`config.mk`:
```
export PLATFORM = asap7
export DESIGN_NAME = byte_entry_encoder
export DESIGN_NICKNAME = d
export VERILOG_FILES = /design/src/rtl/byte_entry_encoder.sv
export SDC_FILE = /design/constraint.sdc
export NUM_CORES = 1
export LEC_CHECK = 0
export ABC_AREA = 0
export BUFFER_PORTS_ARGS = -buffer_cell BUFx3_ASAP7_75t_R
export CAP_MARGIN = 20
export CORE_UTILIZATION = 36
export CORNER = BC
export CTS_CLUSTER_DIAMETER = 40
export DETAILED_ROUTE_END_ITERATION = 10
export SLEW_MARGIN = 10
export SYNTH_ARGS = -nofsm -noshare
export SYNTH_HDL_FRONTEND = slang
export SYNTH_SLANG_ARGS = --single-unit
```
`constraint.sdc`:
```
# times in ps, capacitances in fF
create_clock -name clk -period 227 [get_ports clk]
set_input_delay 22.7 -clock clk [delete_from_list [all_inputs] [get_ports clk]]
set_output_delay 22.7 -clock clk [all_outputs]
set_load 0.5 [all_outputs]
```
`src/rtl/byte_entry_encoder.sv`:
```
`default_nettype none
// ============================================================================
// Module   : byte_entry_encoder
// Purpose  : Builds a signed 8-bit value from hex-digit switches and buttons,
//            echoing the entry in progress for the seven-segment path.
// Revision : 1.0 - initial release
// ============================================================================
module byte_entry_encoder #(
    parameter logic led_on  = 1'b0,
    parameter logic led_off = 1'b1
) (
    input  logic       clk,
    input  logic       rst_n,
    input  logic [3:0] digit_in,
    input  logic       btn_enter,
    input  logic       btn_sign,
    input  logic       btn_clear,
    output logic [7:0] num,
    output logic       valid,
    output logic [3:0] d1,
    output logic [3:0] d0,
    output logic       sign,
    output logic       ovf,
    output logic       busy
);

    typedef enum logic [1:0] {
        S_HI  = 2'd0,
        S_LO  = 2'd1,
        S_CMT = 2'd2
    } state_t;

    localparam logic [7:0] c_pos_max = 8'h7F;
    localparam logic [7:0] c_neg_min = 8'h80;

    state_t     r_state, w_state_nxt;
    logic       r_enter_q, r_sign_q, r_clear_q;
    logic [3:0] r_d1, r_d0, w_d1_nxt, w_d0_nxt;
    logic       r_neg, w_neg_nxt;
    logic [7:0] r_num;
    logic       r_ovf, r_valid;
    logic       w_commit;
    logic [7:0] w_mag, w_cmt_num;
    logic       w_cmt_ovf;

    wire w_ev_enter = btn_enter & ~r_enter_q;
    wire w_ev_sign  = btn_sign  & ~r_sign_q;
    wire w_ev_clear = btn_clear & ~r_clear_q;

    // Clear wins over enter, enter wins over sign; the losers are dropped.
    always_comb begin
        w_state_nxt = r_state;
        w_d1_nxt    = r_d1;
        w_d0_nxt    = r_d0;
        w_neg_nxt   = r_neg;
        w_commit    = 1'b0;
        if (w_ev_clear) begin
            w_state_nxt = S_HI;
            w_d1_nxt    = 4'h0;
            w_d0_nxt    = 4'h0;
            w_neg_nxt   = 1'b0;
        end else if (w_ev_enter) begin
            case (r_state)
                S_HI: begin
                    w_d1_nxt    = digit_in;
                    w_d0_nxt    = 4'h0;
                    w_neg_nxt   = 1'b0;
                    w_state_nxt = S_LO;
                end
                S_LO: begin
                    w_d0_nxt    = digit_in;
                    w_state_nxt = S_CMT;
                end
                S_CMT: begin
                    w_commit    = 1'b1;
                    w_state_nxt = S_HI;
                end
                default: w_state_nxt = S_HI;
            endcase
        end else if (w_ev_sign) begin
            w_neg_nxt = ~r_neg;
        end
    end

    // Saturating magnitude-to-two's-complement conversion.
    always_comb begin
        w_mag     = {r_d1, r_d0};
        w_cmt_num = w_mag;
        w_cmt_ovf = 1'b0;
        if (!r_neg) begin
            if (w_mag > 8'd127) begin
                w_cmt_num = c_pos_max;
                w_cmt_ovf = 1'b1;
            end
        end else begin
            if (w_mag > 8'd128) begin
                w_cmt_num = c_neg_min;
                w_cmt_ovf = 1'b1;
            end else begin
                w_cmt_num = ~w_mag + 8'd1;
            end
        end
    end

    always_ff @(posedge clk or negedge rst_n) begin
        if (!rst_n) begin
            r_state   <= S_HI;
            r_enter_q <= 1'b0;
            r_sign_q  <= 1'b0;
            r_clear_q <= 1'b0;
            r_d1      <= 4'h0;
            r_d0      <= 4'h0;
            r_neg     <= 1'b0;
            r_num     <= 8'h00;
            r_ovf     <= 1'b0;
            r_valid   <= 1'b0;
        end else begin
            r_state   <= w_state_nxt;
            r_enter_q <= btn_enter;
            r_sign_q  <= btn_sign;
            r_clear_q <= btn_clear;
            r_d1      <= w_d1_nxt;
            r_d0      <= w_d0_nxt;
            r_neg     <= w_neg_nxt;
            r_valid   <= w_commit;
            if (w_commit) begin
                r_num <= w_cmt_num;
                r_ovf <= w_cmt_ovf;
            end
        end
    end

    assign num   = r_num;
    assign valid = r_valid;
    assign d1    = r_d1;
    assign d0    = r_d0;
    assign sign  = r_neg ? led_on : led_off;
    assign ovf   = r_ovf ? led_on : led_off;
    assign busy  = (r_state != S_HI);

endmodule
`default_nettype wire

```
==> impl_metrics.json, run 1 <==
{
  "h-tree-depth": 1,
  "layout-drive-gt1-share_pct": 38.95,
  "ant_nets": 0,
  "rows": 26,
  "dr.first_iter.drc_count": 24,
  "start_util_pct": 37.27,
  "area_delta_synth_final_pct": 31.98,
  "rrSetupSlack_ps": 42,
  "root_buffer": "BUFx2",
  "diodes": 0,
  "fill_cells": 268,
  "critPathMaxStageDelay_ps": 66,
  "finalWirelength_um": 366,
  "yosys.area.top_type": "DFFASRHQNx1",
  "grt_usage_pct": 5.577,
  "cts_buffers": 3,
  "worstHoldStart": "digit_in[0]",
  "place.gp.congestion": 0.5111,
  "power_density_mw_per_mm2": 19000,
  "cp_num_cells": 2,
  "crit_path_top_delay_cell": "DFFASRHQNx1",
  "ys_top_cells_by_area": "DFFASRHQNx1 49%, NAND2x1 5.6%, INVx1 4.9%",
  "clock-sinks": 24,
  "cts_buffer_depth": 2,
  "power_uw": 467.6,
  "setup_viol": 0,
  "arrival_ps": 163,
  "hold_path.class": "primary input to register",
  "tns_ps": 0,
  "cp-end-kind": "output port",
  "leakagePower_nw": 12.15,
  "crit_end": "d1[3]",
  "finalCriticalPeriod_ps": 185.5,
  "place_hpwl_um": 281,
  "cp.buffers_inverters": 2,
  "synth.top_cell.area_share_pct": 48.79,
  "synth-main-ff-cell": "DFFASRHQNx1",
  "tritoncts": "built",
  "io_pins": 29,
  "hold_violations": 0,
  "cap_violations": 0,
  "drt-wirelength-per-cell_um": 1.512,
  "max_freq_mhz": 5390,
  "first_pass_iters": 2,
  "nets": 201,
  "drc_errors": 0,
  "fin_crit_sh_pct": 81.74,
  "status": "complete, no violations",
  "synth.avg_cell_area_um2": 0.1504,
  "ir_drop_mv": 3.379,
  "synth_cell_types": 34,
  "syn_area_um2": 18.65,
  "cp_cell_sequence": "INVx1 > BUFx3",
  "fin_skew_ps": 3.281,
  "worstMarginPinSlew_ps": 59.51,
  "rr_worst_depth": 5,
  "ys_ff_latch": 24,
  "die-area_um2": 84.58,
  "grt_pass1_vias": 1272,
  "postCtsSetupBuffers": 0,
  "fp.coreArea_um2": 50.04,
  "cp-start-kind": "register",
  "die_w_um": 9.197,
  "synth-seq-area-share_pct": 48.79,
  "critPathMaxFanout": 10,
  "required_ps": 204,
  "grt_pass1_wl_um": 608,
  "cp-startpoint": "d1[3]",
  "insertion_delay_ps": 36,
  "reg2reg_to": "num[3]",
  "worstSetupPathType": "register to output port",
  "yosys_warnings": 1,
  "timing.rr.start": "r_state[0]",
  "path_delay_family": "flip-flops",
  "slew_violations": 0,
  "gr-total-overflow": 0,
  "grt_max_degree": 22,
  "synthArstFlopShare_pct": 100.0,
  "io_buffers": 28,
  "slew_headroom_pct": 81.40,
  "post_drt_via_cell_ratio": 5.736,
  "rsz0062_at_grt": "false",
  "utilization_pct": 49.18,
  "netlist_instances": 124,
  "path_clk_slew_ps": 28,
  "post_cts_resized": 0,
  "die_h_um": 9.197,
  "num_vias": 1388
}
-- cells by family (layout without fill, tap and decap cells) --
logic type             count (synthesis)  after routing  share of synthesized area, %
buffers and inverters                 25             68                         7.115
other                                  1             24                        0.2346
AND/OR/NAND/NOR                       34             34                         17.12
AO/OA/AOI/OAI                         38             38                         25.02
flip-flops                            24             24                         48.79
XOR/XNOR                               2              2                         1.720
-- where the power goes --
group,total [mW],switching [mW],internal [mW]
logic,0.199,0.0782,0.121
clock network,0.0635,0.0453,0.0182
registers,0.205,0.0277,0.177
-- Yosys cell counts (2+ instances only) --
cell type,n
NAND2x1,12
AO22x1,4
INVx1,21
OA21x2,6
AOI21x1,5
AND3x1,8
OA31x2,3
DFFASRHQNx1,24
AND2x2,4
AO32x1,4
OA211x2,3
AO21x1,7
OA22x2,2
-- layout by cell type (no fill, tap or decap), types with 2 or more instances in the layout --
cell | synthesis | final
AO21x1 | 7 | 7
AO32x1 | 4 | 4
OA31x2 | 3 | 3
OA21x2 | 6 | 6
BUFx2 | 0 | 16
BUFx3 | 1 | 30
AOI21x1 | 5 | 5
NAND2x1 | 12 | 12
DFFASRHQNx1 | 24 | 24
OA22x2 | 2 | 2
INVx1 | 21 | 21
OA211x2 | 3 | 3
TIEHIx1 | 1 | 24
AND2x2 | 4 | 4
AO22x1 | 4 | 4
AND3x1 | 8 | 8
-- how the worst min path moves through the flow --
stage / endpoint / slack, ps / cells after the start
2_1_floorplan: d0[0] / 6 / 0
3_3_place_gp: r_sign_q / 24 / 1
3_5_place_dp: r_sign_q / 24 / 1
4_1_cts: d0[2] / 6 / 3
5_1_grt: d1[0] / 5 / 3
6_report: d1[0] / 7 / 3
-- final cells by class --
class	instances	area (um^2)	share of cell area, %
sequential	24	9.098	36.97
tie	24	1.050	4.265
multi-input combinational	74	8.179	33.23
tap	52	1.516	6.161
timing repair buffer	43	3.572	14.51
inverter	22	0.9769	3.969
clock buffer	3	0.2187	0.8886
-- worst register-to-register path, stage delays in order, from the launching register on --
cell and delay (ps):
DFFASRHQNx1 60, INVx1 13, OR4x1 44, BUFx3 27, NAND2x1 9, OA31x2 22
-- layer usage --
| layer | vias to the layer above | routed length, um | GRT usage (%) |
|---|---|---|---|
| M1 | 538 | - | - |
| M2 | 753 | 139 | 11.82 |
| M3 | 83 | 189 | 11.66 |
| M4 | 14 | 27 | 1.854 |
| M5 | 0 | 10 | 1.739 |
| M6 | 0 | 0 | 0 |
| M7 | - | 0 | 0 |
-- metrics by stage --
stage          setup slack [ps]  std cells  area [um^2]  hold WS (ps)
2_1_floorplan             60.73        147        19.65         5.797
3_3_place_gp              47.35        226        23.44         24.48
3_5_place_dp              44.11        226        23.44         24.46
4_1_cts                   41.44        242        24.61         6.483
5_1_grt                   35.68        242        24.61         5.481
6_report                  41.46        242        24.61         7.197
-- repair_timing --
item                                   in CTS  in global routing
setup endpoints to repair                   0                  0
hold buffers                               13                  0
endpoints found under the hold margin      35                  0
-- flip-flops by register name (all words and copies together) (netlist names) --
| register | count |
|---|---|
| d0 | 4 |
| d1 | 4 |
| num | 8 |
| r_clear_q | 1 |
| r_enter_q | 1 |
| r_neg | 1 |
| r_ovf | 1 |
| r_sign_q | 1 |
| r_state | 2 |
| valid | 1 |
Note: power is estimated with default switching activity, not from simulation.
==> run 2: changes to the inputs <==
--- a/config.mk
+++ b/config.mk
@@ -5,7 +5,7 @@
 export SDC_FILE = /design/constraint.sdc
 export NUM_CORES = 1
 export LEC_CHECK = 0
-export ABC_AREA = 0
+export ABC_AREA = 1
 export BUFFER_PORTS_ARGS = -buffer_cell BUFx3_ASAP7_75t_R
 export CAP_MARGIN = 20
 export CORE_UTILIZATION = 36
==> constraint.sdc (replaced) <==
# times in ps, capacitances in fF
create_clock -name clk -period 188 [get_ports clk]
set_input_delay 18.8 -clock clk [delete_from_list [all_inputs] [get_ports clk]]
set_output_delay 18.8 -clock clk [all_outputs]
set_load 0.5 [all_outputs]
==> run 2 against run 1 <==
Via count up 0.22%; sequential share of layout area down 2.7 points; first-iteration DRC count down 88%; critical path type is now register to register; non-clock buffer count up 3; die area up 9.0%; global-route usage down 0.26 points; utilization down 0.96 points.
==> impl_metrics.json, run 2 <==
{
  "status": "complete, no violations",
  "netlist_top_cells_count": "27 x INVx1, 24 x DFFASRHQNx1, 13 x AO21x1, 10 x NAND2x1",
  "switching_share_pct": 36.62,
  "cts_buffer_depth": 2,
  "timing.final.ws_setup_ps": 18.35,
  "slew_headroom_pct": 75.08,
  "die_h_um": 9.602,
  "clkPwrFrac_pct": 12.0,
  "synth_cell_types": 22,
  "place_hpwl_um": 294.9,
  "setup_viol": 0,
  "dr.first_iter.drc_count": 3,
  "ant_nets": 0,
  "yosys.area.top_type": "DFFASRHQNx1",
  "h-tree-depth": 1,
  "route.m3.wl_um": 187,
  "netlist_instances": 148,
  "fin_crit_sh_pct": 90.24,
  "path_clk_slew_ps": 29,
  "num_vias": 1391,
  "ir_drop_mv": 4.201,
  "post_drt_via_cell_ratio": 5.210,
  "root_buffer": "BUFx2",
  "utilization_pct": 48.23,
  "p_int_uw": 412.7,
  "m2_length_um": 138,
  "synthMostInstantiatedCell": "INVx1",
  "grt_max_degree": 25,
  "synthArstFlopShare_pct": 100.0,
  "grt_usage_pct": 5.316,
  "critPathMaxFanout": 12,
  "cts_buffers": 3,
  "p_sw_uw": 238.5,
  "hold_violations": 0,
  "slew_violations": 0,
  "place.gp.congestion": 0.5105,
  "tns_ps": 0,
  "die_w_um": 9.602,
  "ys_top_cells_by_area": "DFFASRHQNx1 44%, INVx1 5.7%, NAND2x2 5.6%",
  "power_density_mw_per_mm2": 24500,
  "p_seq_share_pct": 39.6,
  "dpl.cell_count": 252,
  "clock-sinks": 24,
  "start_util_pct": 37.75,
  "max_freq_mhz": 5895,
  "rrSetupSlack_ps": 18,
  "finalWirelength_um": 367,
  "synth-main-ff-cell": "DFFASRHQNx1",
  "first_pass_iters": 2,
  "leakagePower_nw": 13.78,
  "yosys_warnings": 1,
  "finalCriticalPeriod_ps": 169.6,
  "io_buffers": 28,
  "gr-total-overflow": 0,
  "dpl_cell_area_um2": 25.49,
  "diodes": 0,
  "grt_pass1_vias": 1409,
  "final_area_um2": 26.58,
  "tritoncts": "built",
  "grt_pass1_wl_um": 615,
  "synth.top_cell.area_share_pct": 43.73,
  "hold_ws_ps": 1.557,
  "ys_ff_latch": 24,
  "synth_compound_area_share_pct": 16.96,
  "worstMarginPinSlew_ps": 79.75,
  "mostFrequentLayoutCell": "BUFx3",
  "fin_skew_ps": 3.208,
  "layout-drive-gt1-share_pct": 37.56,
  "worstSetupPathType": "register to register",
  "nets": 224,
  "comb_power_share_pct": 48.5,
  "io_pins": 29,
  "cap_violations": 0,
  "power_uw": 651.2,
  "syn_area_um2": 20.81,
  "rows": 27,
  "fp.coreArea_um2": 55.11,
  "arrival_ps": 193,
  "hold_path.class": "primary input to register",
  "drt-wirelength-per-cell_um": 1.375,
  "synth_comb_area_leader": "simple AND/OR/NAND/NOR gates",
  "synth.avg_cell_area_um2": 0.1406,
  "synthSimpleGateAreaFrac_pct": 25.09,
  "routed-wl-m4_um": 27,
  "synthXorXnorAreaFrac_pct": 3.083,
  "postCtsSetupBuffers": 0,
  "rsz0062_at_grt": "false",
  "required_ps": 211,
  "final_cell_mix": "34 x BUFx3, 27 x INVx1, 24 x DFFASRHQNx1, 24 x TIEHIx1, 15 x BUFx2",
  "cp-start-kind": "register",
  "instances_no_fill": 267,
  "postCtsHoldBufs": 12,
  "synth-seq-area-share_pct": 43.73,
  "post_cts_resized": 0,
  "area_delta_synth_final_pct": 27.75,
  "drc_errors": 0,
  "cp-end-kind": "register",
  "synth_adder_area_share_pct": 0,
  "largest_reg_flops": 8,
  "die-area_um2": 92.20,
  "place_ws_ps": 23.25,
  "insertion_delay_ps": 36
}
## run 2: cell types whose count changed after synthesis, sizes merged, moves of 4 or more
| cell | before | now |
|---|---|---|
| OAI21 | 0 | 4 |
| AO32 | 4 | 0 |
| NOR2 | 1 | 14 |
| AO22 | 4 | 0 |
| INV | 22 | 30 |
| AND2 | 5 | 10 |
| OAI22 | 0 | 4 |
| AOI21 | 5 | 9 |
| NAND2 | 12 | 18 |
| BUF | 3 | 7 |
| OA21 | 6 | 0 |
| AO21 | 8 | 13 |
## run 2: cells by family after synthesis
family	Yosys count
xor+xnor	4
other cells	1
buf+inv	37
compound gates	32
simple gates	50
flops	24
## run 2: worst max-delay path, stage by stage, from the launching register on
cell and delay [ps]:
DFFASRHQNx1 65, NOR2x2 26, NAND2x2 29, AOI21x1 17
AOI22x1 14
## run 2: power by group through the flow
stage               sequential, mW  combinational (mW)  clock [mW]
finish                       0.258               0.316      0.0781
global route                 0.261               0.333      0.0854
CTS                          0.258               0.320      0.0796
detailed placement           0.263               0.314           0
global placement             0.262               0.311           0
floorplan                    0.259               0.219           0
## run 2: layer usage
| layer | vias up | share of wire [%] | GRT usage (%) |
|---|---|---|---|
| M1 | 559 | - | - |
| M2 | 754 | 38 | 10.70 |
| M3 | 61 | 51 | 11.27 |
| M4 | 17 | 7.4 | 2.053 |
| M5 | 0 | 3.5 | 1.810 |
| M6 | 0 | 0 | 0 |
| M7 | - | 0 | 0 |
## run 2: final cells by class
| class | count | area [um^2] |
|---|---|---|
| fillers | 274 | 28.53 |
| multi-input cells | 86 | 9.390 |
| flip-flops and latches | 24 | 9.098 |
| repair buffers | 46 | 3.849 |
| well taps | 54 | 1.575 |
| inverters | 30 | 1.400 |
| tie cells | 24 | 1.050 |
| clock buffers | 3 | 0.2187 |
## run 2: final timing paths
path / start / endpoint / depth (start not counted)
setup reg to reg: r_state[1] / r_ovf / 4
min in group asynchronous: rst_n / num[7] / 3
hold / removal: digit_in[3] / d0[3] / 4
max in group asynchronous: rst_n / r_sign_q / 3
setup / recovery: r_state[1] / r_ovf / 4
hold reg to reg: num[0] / num[0] / 1
==> run 3: changes to the inputs <==
==> constraint.sdc (replaced) <==
# times in ps, capacitances in fF
create_clock -name clk -period 183 [get_ports clk]
set_input_delay 18.3 -clock clk [delete_from_list [all_inputs] [get_ports clk]]
set_output_delay 18.3 -clock clk [all_outputs]
set_load 0.5 [all_outputs]
==> run 3 against run 2 <==
Clock skew rose by 0.47 ps; wire length stayed put; maximum frequency up 1.3%; utilization grew 0.45 points; combinational power grew 4%; final cell count grew 1.1%; power is 2.9% higher; hold slack got worse by 0.57 ps; cell area increased by 0.93%; clock-buffer cell count unchanged; critical path depth up 2; highest routed layer unchanged.
==> impl_metrics.json, run 3 (synthesized netlist as in run 2, its figures left out) <==
{
  "reg2reg_to": "r_neg",
  "worstSetupPathType": "register to register",
  "die-area_um2": 92.20,
  "cap_violations": 0,
  "grt_max_degree": 25,
  "slew_violations": 0,
  "timing.rr.start": "r_state[0]",
  "grt_pass1_vias": 1370,
  "cts_buffers": 3,
  "grt_usage_pct": 5.332,
  "postCtsSetupBuffers": 0,
  "num_vias": 1410,
  "root_buffer": "BUFx2",
  "first_pass_iters": 2,
  "clock-sinks": 24,
  "mostFrequentLayoutCell": "BUFx3",
  "max_freq_mhz": 5973,
  "slew_headroom_pct": 75.07,
  "rows": 27,
  "path_clk_slew_ps": 30,
  "status": "complete, no violations",
  "rsz0062_at_grt": "false",
  "critPathMaxFanout": 8,
  "power_uw": 670.1,
  "utilization_pct": 48.68,
  "required_ps": 208,
  "fp.coreArea_um2": 55.11,
  "place_hpwl_um": 293.5,
  "hold_path.class": "primary input to register",
  "nets": 227,
  "cts_buffer_depth": 2,
  "fin_skew_ps": 3.677,
  "dr.first_iter.drc_count": 9,
  "die_w_um": 9.602,
  "drc_errors": 0,
  "layout-drive-gt1-share_pct": 38.43,
  "finalWirelength_um": 367,
  "io_pins": 29,
  "largest_reg_flops": 8,
  "worstMarginPinSlew_ps": 79.76,
  "post_drt_via_cell_ratio": 5.222,
  "cp-startpoint": "r_state[0]",
  "start_util_pct": 37.75,
  "arrival_ps": 192,
  "postCtsHoldBufs": 12,
  "drt-wirelength-per-cell_um": 1.359,
  "grt_pass1_wl_um": 613,
  "io_buffers": 28,
  "h-tree-depth": 1,
  "die_h_um": 9.602,
  "rrSetupSlack_ps": 16,
  "final_cell_mix": "36 x BUFx3, 27 x INVx1, 24 x DFFASRHQNx1, 24 x TIEHIx1, 16 x BUFx2",
  "crit_end": "r_neg",
  "leakagePower_nw": 14.10,
  "finalCriticalPeriod_ps": 167.4,
  "cp-start-kind": "register",
  "gr-total-overflow": 0,
  "diodes": 0,
  "area_delta_synth_final_pct": 28.94,
  "place.gp.congestion": 0.5098,
  "power_density_mw_per_mm2": 24980,
  "cp-end-kind": "register",
  "post_cts_resized": 0,
  "fin_crit_sh_pct": 91.48,
  "hold_ws_ps": 0.9857,
  "rr_worst_depth": 6,
  "tns_ps": 0,
  "ant_nets": 0,
  "insertion_delay_ps": 36,
  "setup_viol": 0,
  "ir_drop_mv": 4.530,
  "tritoncts": "built",
  "hold_violations": 0
}
==> run 3: worst min path at each step <==
stage / startpoint / to / depth (start not counted)
after floorplan: rst_n / d0[0] / 0
after global routing: digit_in[3] / d0[3] / 4
after detailed placement: btn_sign / r_sign_q / 1
after global placement: btn_sign / r_sign_q / 1
after CTS: digit_in[2] / d0[2] / 4
final: digit_in[2] / d0[2] / 4
==> run 3: final cells by class <==
cell class / instances / area [um^2]
Clock buffer: 3 / 0.2187
Fill cell: 312 / 28.29
Inverter: 30 / 1.400
Multi-Input combinational cell: 86 / 9.390
Sequential cell: 24 / 9.098
Tap cell: 54 / 1.575
Tie cell: 24 / 1.050
Timing Repair Buffer: 49 / 4.097
==> run 3: where the power goes <==
group / switching, mW / internal, mW
registers: 0.0338 / 0.228
logic: 0.153 / 0.176
clock network: 0.0575 / 0.0226
total: 0.244 / 0.426
==> run 3: metrics by stage <==
| stage | cell area (um^2) | setup WS [ps] | instances |
|---|---|---|---|
| after floorplan | 21.81 | 26.47 | 171 |
| after global placement | 25.66 | 22.66 | 254 |
| after detailed placement | 25.66 | 18.38 | 254 |
| after CTS | 26.75 | 15.85 | 269 |
| after global routing | 26.83 | 11.52 | 270 |
| final | 26.83 | 15.59 | 270 |
==> run 3: worst max-delay path, stage by stage, from the launching register on <==
cell	delay, ps
DFFASRHQNx1	60
INVx5	10
NOR2x2	16
AO21x1	38
NOR2x2	14
NAND2x2	9
NAND2x2	7
==> run 3: metal layers <==
layer / up-vias / share of wire [%] / track usage (%) / routed length (um)
M1: 565 / - / - / -
M2: 762 / 38 / 11.24 / 138
M3: 67 / 50 / 10.85 / 185
M4: 16 / 8.2 / 1.962 / 30
M5: 0 / 3.3 / 1.953 / 12
M6: 0 / 0 / 0 / 0
M7: - / 0 / 0 / 0
